<file path="config.mk">
export PLATFORM = ihp-sg13g2
export DESIGN_NAME = ringbuffer_readout
export DESIGN_NICKNAME = d
export VERILOG_FILES = /design/src/rtl/mmaps_pkg.sv /design/src/rtl/readout_fifo.sv /design/src/rtl/ringbuffer_readout.sv
export SDC_FILE = /design/constraint.sdc
export NUM_CORES = 1
export LEC_CHECK = 0
export BUFFER_PORTS_ARGS = -buffer_cell sg13g2_buf_2
export CORE_UTILIZATION = 60
export CTS_BUF_LIST = sg13g2_buf_4
export CTS_CLUSTER_DIAMETER = 60
export DETAILED_ROUTE_END_ITERATION = 12
export HOLD_SLACK_MARGIN = 0.03
export PLACE_DENSITY = 0.93
export SYNTH_ARGS = -nofsm -noshare
export SYNTH_HDL_FRONTEND = slang
export SYNTH_HIERARCHICAL = 1
export SYNTH_SLANG_ARGS = --single-unit
</file>
<file path="constraint.sdc">
create_clock -name sysclk -period 1.9 [get_ports sysclk]
set_clock_uncertainty 0.15 [all_clocks]
set_input_delay 0.19 -clock sysclk [delete_from_list [all_inputs] [get_ports sysclk]]
set_output_delay 0.19 -clock sysclk [all_outputs]
set_load 0.005 [all_outputs]
</file>
<file path="src/rtl/mmaps_pkg.sv">
// Shared definitions for the ADC ring-buffer readout path.
//   rb_state_t          readout controller states
//   RB_RD_LATENCY       cycles from rb_addr/rb_rd_en to valid rb_dout
//   READOUT_FIFO_DEPTH  words of output buffering behind the ring buffer
package mmaps_pkg;

   typedef enum logic [1:0] {
      IDLE     = 2'd0,
      POSTFILL = 2'd1,
      READ     = 2'd2,
      DRAIN    = 2'd3
   } rb_state_t;

   localparam int RB_RD_LATENCY      = 2;
   localparam int READOUT_FIFO_DEPTH = 4;

endpackage

</file>
<file path="src/rtl/readout_fifo.sv">
// Small synchronous FIFO that absorbs ring-buffer read latency against
// downstream backpressure.
//   sysclk, rst   clock, synchronous active-high reset
//   push, din     write side; a push into a full FIFO is ignored
//   pop           read side; dout/valid show the head entry
//   count         current occupancy
module readout_fifo
   import mmaps_pkg::*;
#(
   parameter int DW    = 15,
   parameter int DEPTH = READOUT_FIFO_DEPTH
) (
   input  logic                         sysclk,
   input  logic                         rst,
   input  logic                         push,
   input  logic [DW-1:0]                din,
   input  logic                         pop,
   output logic [DW-1:0]                dout,
   output logic                         valid,
   output logic [$clog2(DEPTH+1)-1:0]   count
);

   localparam int PW = $clog2(DEPTH);
   localparam int CW = $clog2(DEPTH+1);

   logic [DW-1:0] mem [DEPTH];
   logic [PW-1:0] wr_ptr;
   logic [PW-1:0] rd_ptr;
   logic          do_push;
   logic          do_pop;

   assign do_push = push && (count != CW'(DEPTH));
   assign do_pop  = pop && (count != '0);
   assign valid   = (count != '0);
   assign dout    = mem[rd_ptr];

   always_ff @(posedge sysclk) begin
      if (do_push) mem[wr_ptr] <= din;
   end

   always_ff @(posedge sysclk) begin
      if (rst) begin
         wr_ptr <= '0;
         rd_ptr <= '0;
         count  <= '0;
      end else begin
         if (do_push) wr_ptr <= wr_ptr + 1'b1;
         if (do_pop)  rd_ptr <= rd_ptr + 1'b1;
         case ({do_push, do_pop})
            2'b10:   count <= count + 1'b1;
            2'b01:   count <= count - 1'b1;
            default: count <= count;
         endcase
      end
   end

endmodule

</file>
<file path="src/rtl/ringbuffer_readout.sv">
// Read-side controller for the ADC ring buffer. On trigger it captures the
// write pointer, lets POST samples accumulate, freezes writes and streams
// PRE pre-trigger plus POST post-trigger samples out over valid/ready.
//   sysclk, rst        clock, synchronous active-high reset
//   adc_valid          ADC sample strobe
//   trigger            single-cycle trigger pulse
//   wr_addr            buffer write pointer (next address written)
//   rb_wr_en           buffer write enable (adc_valid gated by state)
//   rb_rd_en, rb_addr  buffer read request
//   rb_dout            buffer read data, RB_RD_LATENCY cycles after request
//   m_data, m_valid, m_ready, m_last   output stream
//   busy               controller not idle
//   trig_dropped       pulse for a trigger arriving while busy
//
// state    | meaning
// IDLE     | writes enabled, waiting for trigger
// POSTFILL | writes enabled, counting post-trigger samples
// READ     | writes frozen, issuing window read addresses
// DRAIN    | all addresses issued, emptying pipeline and FIFO
module ringbuffer_readout
   import mmaps_pkg::*;
#(
   parameter int SIZE  = 10,
   parameter int WIDTH = 14,
   parameter int PRE   = 64,
   parameter int POST  = 192
) (
   input  logic             sysclk,
   input  logic             rst,
   input  logic             adc_valid,
   input  logic             trigger,
   input  logic [SIZE-1:0]  wr_addr,
   output logic             rb_wr_en,
   output logic             rb_rd_en,
   output logic [SIZE-1:0]  rb_addr,
   input  logic [WIDTH-1:0] rb_dout,
   output logic [WIDTH-1:0] m_data,
   output logic             m_valid,
   input  logic             m_ready,
   output logic             m_last,
   output logic             busy,
   output logic             trig_dropped
);

   if ((PRE + POST > 2**SIZE - 1) || (POST < 1)) begin : g_param_check
      $error("ringbuffer_readout: window PRE+POST must fit the buffer and POST must be >= 1");
   end

   localparam int              CW       = $clog2(READOUT_FIFO_DEPTH + 1);
   localparam logic [SIZE:0]   POST_N   = (SIZE+1)'(POST);
   localparam logic [SIZE:0]   LAST_IDX = (SIZE+1)'(PRE + POST - 1);

   rb_state_t                 state, state_nxt;
   logic [SIZE-1:0]           rd_addr;
   logic [SIZE:0]             post_cnt;
   logic [SIZE:0]             issue_cnt;
   logic [RB_RD_LATENCY-1:0]  pipe_v;
   logic [RB_RD_LATENCY-1:0]  pipe_last;
   logic [CW-1:0]             inflight;
   logic [CW-1:0]             fifo_count;
   logic [WIDTH:0]            fifo_dout;
   logic                      credit_ok;
   logic                      issue;
   logic                      issue_last;
   logic                      fifo_pop;

   // Issue only when every word already requested is guaranteed a FIFO slot.
   always_comb begin
      inflight = '0;
      for (int i = 0; i < RB_RD_LATENCY; i++) inflight = inflight + CW'(pipe_v[i]);
   end

   assign credit_ok  = ({1'b0, fifo_count} + {1'b0, inflight}) < (CW+1)'(READOUT_FIFO_DEPTH);
   assign issue_last = issue && (issue_cnt == LAST_IDX);
   assign fifo_pop   = m_valid && m_ready;

   always_comb begin
      state_nxt    = state;
      rb_wr_en     = 1'b0;
      rb_rd_en     = 1'b0;
      issue        = 1'b0;
      trig_dropped = trigger && (state != IDLE) && !rst;
      case (state)
         IDLE: begin
            rb_wr_en = adc_valid;
            if (trigger) state_nxt = (adc_valid && POST_N == 1) ? READ : POSTFILL;
         end
         POSTFILL: begin
            rb_wr_en = adc_valid;
            if (adc_valid && (post_cnt + 1'b1 == POST_N)) state_nxt = READ;
         end
         READ: begin
            rb_rd_en = 1'b1;
            issue    = credit_ok;
            if (issue_last) state_nxt = DRAIN;
         end
         DRAIN: begin
            rb_rd_en = |pipe_v;
            if (fifo_pop && m_last) state_nxt = IDLE;
         end
         default: state_nxt = IDLE;
      endcase
   end

   always_ff @(posedge sysclk) begin
      if (rst) begin
         state     <= IDLE;
         rd_addr   <= '0;
         post_cnt  <= '0;
         issue_cnt <= '0;
         pipe_v    <= '0;
         pipe_last <= '0;
      end else begin
         state     <= state_nxt;
         pipe_v    <= {pipe_v[RB_RD_LATENCY-2:0], issue};
         pipe_last <= {pipe_last[RB_RD_LATENCY-2:0], issue_last};
         case (state)
            IDLE: begin
               if (trigger) begin
                  rd_addr   <= wr_addr - SIZE'(PRE);
                  post_cnt  <= {{SIZE{1'b0}}, adc_valid};
                  issue_cnt <= '0;
               end
            end
            POSTFILL: begin
               if (adc_valid) post_cnt <= post_cnt + 1'b1;
            end
            READ: begin
               if (issue) begin
                  rd_addr   <= rd_addr + 1'b1;
                  issue_cnt <= issue_cnt + 1'b1;
               end
            end
            default: ;
         endcase
      end
   end

   readout_fifo #(
      .DW    (WIDTH + 1),
      .DEPTH (READOUT_FIFO_DEPTH)
   ) u_fifo (
      .sysclk (sysclk),
      .rst    (rst),
      .push   (pipe_v[RB_RD_LATENCY-1]),
      .din    ({pipe_last[RB_RD_LATENCY-1], rb_dout}),
      .pop    (fifo_pop),
      .dout   (fifo_dout),
      .valid  (m_valid),
      .count  (fifo_count)
   );

   assign m_data  = fifo_dout[WIDTH-1:0];
   assign m_last  = m_valid && fifo_dout[WIDTH];
   assign rb_addr = rd_addr;
   assign busy    = (state != IDLE);

endmodule

</file>
==> impl_metrics.toml, run 1 <==
[clock_tree]
cts_setup_buffers = 0
clock_sinks = 107
tritoncts = "done"
path_clk_slew_ps = 60
numCtsBuffers = 17
cts.path.max_buffers = 2
cts_resized = 0
cts_root_buf = "buf_4"
clk_latency_ps = 300
postCtsHoldBufs = 25
h-tree-depth = 4

[critical_path]
required_ps = 1560
crit_path_start_kind = "flip-flop"
critPathKind = "reg -> out"
slowest_delay_ps = 290
end_kind = "output port"
crit_path_cell_trace = "buf_1 -> buf_1 -> mux4_1 -> buf_2"
r2r-end = "u_fifo/count[1]$_SDFFE_PP0P_"
crit_path_top_delay_cell = "dfrbpq_1"
reg2regPathDepth = 7
cp-endpoint = "m_data[4]"
reg2reg_from = "u_fifo/count[0]$_SDFFE_PP0P_"
path_common_cell = "buf_1"
path_max_fanout = 8
critPathArrivalTime_ps = 1350
rrSetupSlack_ps = 310

[power_and_ir_drop]
p_clk_share_pct = 20.0
leakagePower_uw = 0.341
seqPwrFrac_pct = 75.4
p_comb_share_pct = 4.6
ir_drop_mv = 11.7
swShare_pct = 14.7
switchingPower_uw = 601
p_per_area_nw_per_um2 = 350
p_int_uw = 3470

[timing]
tns_ps = 0
hold_viol = 0
setup_viol = 0
worstMarginPinSlew_ps = 393
period_share_pct = 89.1
max_slew_margin_pct = 84.3
rsz0062_at_grt = "false"
drv_slew = 0
finalCriticalPeriod_ps = 1690
drv_fanout = 1
max_clock_freq_mhz = 591

[synthesis]
netlist_instances = 463
synth_cell_types = 41
netlist_area_sq_um = 9720
synth.avg_cell_area_sq_um = 21.0
ys_ff_latch = 107
yosys_warnings = 4
synthTopCellsByCount = "dfrbpq_1 (107), mux2_1 (54), nor2_1 (36)"
yosysMostFrequentCell = "dfrbpq_1"
ys.flop_type = "dfrbpq_1"
synth_area_leaders = "dfrbpq_1 (54%), mux2_1 (10%), mux4_1 (5.9%)"
netlist.area_leader.share_pct = 54.0
ys_seq_area_share_pct = 54.0
synth_top_area_cell = "dfrbpq_1"

[job]
drv_cap = 0

[finish]
design_area_sq_um = 11600
nets = 709
synthToLayoutAreaGrowth_pct = 19.6
drive_gt1_share_pct = 14.5
antenna-diode-count = 0

[detailed_routing]
drt-wirelength-per-cell_um = 25.8
ant_nets = 0
viasPerCell = 5.98
wl_um = 17600
drt_iter0_drc = 278
via_count = 4087
dr.pass1.iters = 4
drc = 0

[floorplanning]
die_h_um = 162
core_area_sq_um = 15800
die_area_sq_um = 26300
start_util_pct = 61.5
rows = 33
taps = 0
pin_count = 59
die_width_um = 162

[run_status]
status = "complete, but fails checks"
violations = "max-fanout violations"

[global_route]
grt_overflow = 0
antenna_found_initial = 0
grt_usage_pct = 9.36
grt_pass1_wl_um = 28500
grt_pass1_vias = 4342
grt_max_degree = 17

[placed_design]
place.gp.congestion = 0.546
hpwl_um = 13000
io_buffers = 58
dpl_cell_area_sq_um = 10900

[hold_path]
holdPathStages = 5
hp-class = "in -> reg"
metrics by stage:
| step | worst slack [ps] | util [%] | power, uW | instances | hold slack, ps |
|---|---|---|---|---|---|
| after floorplan | 512 | - | 3200 | 568 | 92.7 |
| after global placement | 397 | 69.2 | 3260 | 636 | 116 |
| after detailed placement | 358 | 69.2 | 3260 | 636 | 120 |
| after CTS | 197 | 73.5 | 4090 | 683 | 49.7 |
| after global routing | 95.3 | 73.5 | 4200 | 683 | 52.1 |
| final | 207 | 73.5 | 4070 | 683 | 72.2 |
power by group through the flow:
| stage | Sequential (uW) | Combinational (uW) | Clock [uW] |
|---|---|---|---|
| floorplan | 3110 | 84.4 | 0 |
| global placement | 3120 | 141 | 0 |
| detailed placement | 3120 | 148 | 0 |
| CTS | 3070 | 180 | 838 |
| global route | 3070 | 209 | 918 |
| finish | 3070 | 188 | 813 |
cell type report:
| class | instances | area [sq um] |
|---|---|---|
| flip-flops and latches | 107 | 5240 |
| fillers | 607 | 4180 |
| multi-input cells | 319 | 4090 |
| repair buffers | 113 | 1160 |
| tie cells | 107 | 777 |
| clock buffers | 17 | 247 |
| inverters | 15 | 81.6 |
| clock inverters | 5 | 27.2 |
cells in the final DEF (no fill, tap or decap), types with 9 or more instances in the layout:
cell,instances
buf_4,17
nand2_1,18
nand3_1,12
tiehi,107
mux2_2,10
mux4_1,15
buf_2,62
buf_1,26
and2_1,9
a21oi_1,34
inv_1,20
dfrbpq_1,107
o21ai_1,32
nor2_1,36
dlygate4sd3_1,25
mux2_1,54
nor2b_1,10
nor3_1,11
worst min-delay path by stage:
stage / from / to / slack, ps
floorplan: rst / u_fifo/count[0]$_SDFFE_PP0P_ / 90
global placement: pipe_last[0]$_SDFF_PP0_ / pipe_last[1]$_SDFF_PP0_ / 120
detailed placement: pipe_last[0]$_SDFF_PP0_ / pipe_last[1]$_SDFF_PP0_ / 120
CTS: wr_addr[7] / rb_addr[8]$_SDFFE_PP0P_ / 50
global route: wr_addr[7] / rb_addr[7]$_SDFFE_PP0P_ / 50
finish: wr_addr[7] / rb_addr[7]$_SDFFE_PP0P_ / 70
kinds of logic after synthesis:
family / after synthesis / synth area share (%)
AND/OR/NAND/NOR: 149 / 14.5
flip-flops: 107 / 54.0
AO/OA/AOI/OAI: 84 / 8.49
buffers and inverters: 35 / 3.79
multiplexers: 79 / 18.0
XOR/XNOR: 7 / 1.05
other: 2 / 0.149
state kept, by name (all words and copies together) (netlist names), named ones only:
signal,count
rb_addr,10
state,2
u_fifo/rd_ptr,2
pipe_last,2
u_fifo/wr_ptr,2
issue_cnt,11
pipe_v,2
post_cnt,11
u_fifo/count,3
u_fifo/mem,60
metal layers:
layer	share of wire (%)	GRT usage (%)	wire length [um]
Metal2	56	26.0	9900
Metal3	40	12.9	7000
Metal4	4.0	0.0345	703
Metal5	0	0	0
critical path: cells and delay by family, from the launching register on:
kind	cells	cell delay [ps]
buf+inv	3	550
flops	1	290
mux	1	210
Power figures use the tool's default switching activity.
==> inputs of run 2 (changes only) <==
--- a/config.mk
+++ b/config.mk
@@ -12,5 +12,5 @@
 export DETAILED_ROUTE_END_ITERATION = 12
 export HOLD_SLACK_MARGIN = 0.03
-export PLACE_DENSITY = 0.93
+export PLACE_DENSITY = 0.86
 export SYNTH_ARGS = -nofsm -noshare
 export SYNTH_HDL_FRONTEND = slang
==> constraint.sdc (replaced) <==
create_clock -name sysclk -period 1.9 [get_ports sysclk]
set_clock_uncertainty 0.15 [all_clocks]
set_input_delay 0.38 -clock sysclk [delete_from_list [all_inputs] [get_ports sysclk]]
set_output_delay 0.38 -clock sysclk [all_outputs]
set_load 0.005 [all_outputs]
==> run 2 against run 1 <==
The flow still finishes with violations (max-fanout violations). Routed wire length fell by 8.0%. Via count fell by 4.6%. Sequential share of layout area rose by 1.6 points. First-iteration DRC count rose by 18%. Non-clock buffer count fell by 27. Setup slack got worse by 81 ps. Cell count fell by 4.0%. Die area did not move. Clock power fell by 2%. Sequential cell count did not move. Critical path type unchanged. Largest cell class unchanged. Highest routed layer is now Metal5.
==> impl_metrics.toml, run 2 (synthesis results as in run 1) <==
[floorplanning]
taps = 0
start_util_pct = 61.5
die_width_um = 162
die_area_sq_um = 26300
die_h_um = 162
rows = 33
pin_count = 59
core_area_sq_um = 15800

[timing]
max_slew_margin_pct = 86.2
setup_viol = 0
drv_fanout = 1
drv_slew = 0
period_share_pct = 93.3
hold_viol = 0
max_clock_freq_mhz = 564
setup_ws_ps = 126
tns_ps = 0
worstMarginPinSlew_ps = 346
finalCriticalPeriod_ps = 1770
rsz0062_at_grt = "false"
whs_ps = 113

[finish]
antenna-diode-count = 0
drive_gt1_share_pct = 15.5
largest_register_ffs = 60
design_area_sq_um = 11200
reg_top3 = "u_fifo/mem x60, issue_cnt x11, post_cnt x11"
largest_register = "u_fifo/mem"
fillers = 711
nets = 682
layout_common_cells = "dfrbpq_1 (107), tiehi (107), buf_2 (61)"
synthToLayoutAreaGrowth_pct = 15.7

[clock_tree]
clk_latency_ps = 290
clock_sinks = 107
cts.path.max_buffers = 2
path_clk_slew_ps = 50
postCtsHoldBufs = 0
cts_setup_buffers = 0
h-tree-depth = 4
tritoncts = "done"
numCtsBuffers = 17
cts_root_buf = "buf_4"

[critical_path]
path_max_fanout = 8
crit_path_start_kind = "flip-flop"
required_ps = 1370
crit_path_cell_trace = "buf_4 -> mux4_1 -> buf_2"
critPathTopFamily = "flip-flops"
crit_path_top_delay_cell = "dfrbpq_1"
path_buf_inv = 2
slowest_delay_ps = 350
critPathArrivalTime_ps = 1240
rrSetupSlack_ps = 320
end_kind = "output port"
critPathKind = "reg -> out"

[placed_design]
place.gp.congestion = 0.548
io_buffers = 58
dpl_cell_area_sq_um = 11000
post-place-ws_ps = 337
hpwl_um = 12500

[detailed_routing]
via_count = 3900
wl_um = 16200
dr.pass1.iters = 4
drt-wirelength-per-cell_um = 24.7
drt_iter0_drc = 329
viasPerCell = 5.95
drc = 0
ant_nets = 0

[global_route]
grt_usage_pct = 8.59
grt_pass1_wl_um = 26100
antenna_found_initial = 0
grt_max_degree = 17
grt_overflow = 0
grt_pass1_vias = 4069

[job]
drv_cap = 0

[power_and_ir_drop]
leakagePower_uw = 0.343
p_per_area_nw_per_um2 = 358
ir_drop_mv = 9.72

[hold_path]
hp-class = "reg -> reg"

[run_status]
status = "complete, but fails checks"
violations = "max-fanout violations"
[run 2: cell types whose count changed in the layout (fill, tap and decap cells not counted), sizes merged]
| cell | delta |
|---|---|
| dlygate4sd3 | -25 |
| buf | -2 |
[run 2: timing repair]
item | 4_1_cts | 5_1_grt
hold endpoints to repair | 0 | 0
endpoints found under the setup margin | 0 | 3
resized for setup | 0 | 1
[run 2: layer usage]
layer | GRT usage [%] | wire length (um)
Metal2 | 23.5 | 9030
Metal3 | 12.1 | 6620
Metal4 | 0.104 | 515
Metal5 | 0 | 24
[run 2: path summary, 6_finish.rpt]
| check | start | end | cells after the start |
|---|---|---|---|
| setup / recovery | flip-flop | m_data[13] | 3 |
| hold / removal | pipe_last[0]$_SDFF_PP0_ | pipe_last[1]$_SDFF_PP0_ | 1 |
| setup reg to reg | state[1]$_SDFFE_PP0P_ | post_cnt[3]$_SDFFE_PP0P_ | 6 |
| hold reg to reg | pipe_last[0]$_SDFF_PP0_ | pipe_last[1]$_SDFF_PP0_ | 1 |
[run 2: cell type report]
| class | count | area (sq um) | area share, % |
|---|---|---|---|
| Clock buffer | 17 | 247 | 2.20 |
| Clock inverter | 5 | 27.2 | 0.242 |
| Inverter | 15 | 81.6 | 0.727 |
| Multi-Input combinational cell | 319 | 4090 | 36.4 |
| Sequential cell | 107 | 5240 | 46.6 |
| Tie cell | 107 | 777 | 6.91 |
| Timing Repair Buffer | 86 | 773 | 6.88 |
[run 2: where the power goes]
part | switching [uW] | internal [uW]
sequential | 18.2 | 3060
clock | 460 | 336
combinational | 99.7 | 53.1
total | 577 | 3440
[run 2: metrics by stage]
stage	std cells	utilization [%]	total power (uW)
floorplan	568	-	3200
global placement	634	69.4	3260
detailed placement	634	69.4	3270
CTS	656	71.1	4050
global route	656	71.1	4150
finish	656	71.1	4020
==> inputs of run 3 (changes only) <==
CORE_UTILIZATION = 40   (was 60)
PLACE_DENSITY = 0.61   (was 0.86)
SLEW_MARGIN = 20   (was not set)
==> run 3 against run 2 <==
The flow still finishes with violations (max-fanout violations). Power up 0.33%. Utilization down 23 points. Routed wire length up 0.75%. Sequential power about the same. Combinational power about the same. Register-to-register slack worse by 20 ps.
==> impl_metrics.toml, run 3 (synthesis results as in run 1) <==
[floorplanning]
die_h_um = 191
start_util_pct = 41.3
die_width_um = 191
core_area_sq_um = 23500
rows = 40
pin_count = 59
taps = 0
die_area_sq_um = 36400

[power_and_ir_drop]
ir_drop_mv = 3.18
leakagePower_uw = 0.816
switchingPower_uw = 591
p_per_area_nw_per_um2 = 360
p_comb_share_pct = 3.7
seqPwrFrac_pct = 76.1
swShare_pct = 14.6
p_clk_share_pct = 20.1
total_power_uw = 4040
p_int_uw = 3440

[detailed_routing]
metal4_wirelength_um = 144
ant_nets = 0
wl_um = 16300
dr.pass1.iters = 5
wl_metal2_um = 8860
drt_iter0_drc = 236
drt-wirelength-per-cell_um = 24.9
via_count = 3855
routed-wl-metal3_um = 7300
drc = 0
viasPerCell = 5.88

[global_route]
antenna_found_initial = 0
grt_pass1_wl_um = 26200
grt_usage_pct = 6.17
grt_overflow = 0
grt_max_degree = 17
grt_pass1_vias = 4075

[critical_path]
critPathKind = "reg -> out"
reg2regPathDepth = 6
end_kind = "output port"
rrSetupSlack_ps = 300
required_ps = 1370
reg2reg_from = "u_fifo/count[0]$_SDFFE_PP0P_"
crit_path_start_kind = "flip-flop"
cp-endpoint = "m_data[9]"
r2r-end = "issue_cnt[10]$_SDFFE_PP0P_"
slowest_delay_ps = 360
path_max_fanout = 7
critPathArrivalTime_ps = 1250
crit_path_top_delay_cell = "dfrbpq_1"
crit_path_cell_trace = "buf_4 -> mux4_1 -> buf_2"

[finish]
antenna-diode-count = 0
multi_input_area_sq_um = 4090
synthToLayoutAreaGrowth_pct = 15.5
fillers = 1364
largest_register = "u_fifo/mem"
reg_top3 = "u_fifo/mem x60, issue_cnt x11, post_cnt x11"
layout_common_cells = "dfrbpq_1 (107), tiehi (107), buf_2 (60)"
regArea_sq_um = 5240
largest_register_ffs = 60
nets = 682
drive_gt1_share_pct = 15.1

[clock_tree]
numCtsBuffers = 17
cts_resized = 0
h-tree-depth = 4
tritoncts = "done"
cts.path.max_buffers = 2
postCtsHoldBufs = 0
clock_sinks = 107
cts_setup_buffers = 0
cts_root_buf = "buf_4"
clk_latency_ps = 300
path_clk_slew_ps = 50

[placed_design]
io_buffers = 58
place.gp.congestion = 0.522
hpwl_um = 12500

[timing]
tns_ps = 0
whs_ps = 102
max_clock_freq_mhz = 562
drv_fanout = 1
worstMarginPinSlew_ps = 361
max_slew_margin_pct = 85.6
hold_viol = 0
period_share_pct = 93.7
setup_viol = 0
rsz0062_at_grt = "false"
drv_slew = 0
finalCriticalPeriod_ps = 1780

[job]
drv_cap = 0

[hold_path]
hp-class = "in -> reg"

[run_status]
violations = "max-fanout violations"
status = "complete, but fails checks"
run 3: metrics by stage:
step	utilization, %	instance area, sq um	setup WS, ps	instances
6_report	47.7	11200	120	656
5_1_grt	47.7	11200	25.8	656
4_1_cts	47.7	11200	40.7	656
3_5_place_dp	46.5	10900	324	634
3_3_place_gp	46.5	10900	345	634
2_1_floorplan	-	10500	512	568
run 3: routing by layer:
metal	global-route usage, %	part of all wire [%]	vias to the layer above
Metal1	-	-	2066
Metal4	0	0.88	0
Metal5	0	0	-
Metal3	9.80	45	35
Metal2	15.4	54	1754
run 3: worst min path at each step:
| stage | to | cells past startpoint | from |
|---|---|---|---|
| final | rb_addr[5]$_SDFFE_PP0P_ | 3 | wr_addr[5] |
| after global placement | pipe_last[1]$_SDFF_PP0_ | 1 | pipe_last[0]$_SDFF_PP0_ |
| after floorplan | pipe_last[1]$_SDFF_PP0_ | 1 | pipe_last[0]$_SDFF_PP0_ |
| after global routing | rb_addr[5]$_SDFFE_PP0P_ | 3 | wr_addr[5] |
| after detailed placement | pipe_last[1]$_SDFF_PP0_ | 1 | pipe_last[0]$_SDFF_PP0_ |
| after CTS | rb_addr[5]$_SDFFE_PP0P_ | 3 | wr_addr[5] |
run 3: area by class of cell:
cell class	instances	area share, %
multi-input cells	319	36.5
flip-flops and latches	107	46.7
inverters	15	0.728
clock inverters	5	0.243
clock buffers	17	2.20
repair buffers	86	6.74
tie cells	107	6.92
run 3: power by group through the flow:
stage / clock network [uW] / registers, uW / logic [uW]
2_1_floorplan: 0 / 3110 / 84.4
3_3_place_gp: 0 / 3120 / 145
3_5_place_dp: 0 / 3120 / 146
4_1_cts: 847 / 3070 / 147
5_1_grt: 929 / 3070 / 170
6_report: 813 / 3070 / 150
run 3: critical path, delay by kind of cell, from the launching register on:
kind / cells / cell delay (ps)
buffers and inverters: 2 / 330
multiplexers: 1 / 260
flip-flops: 1 / 360
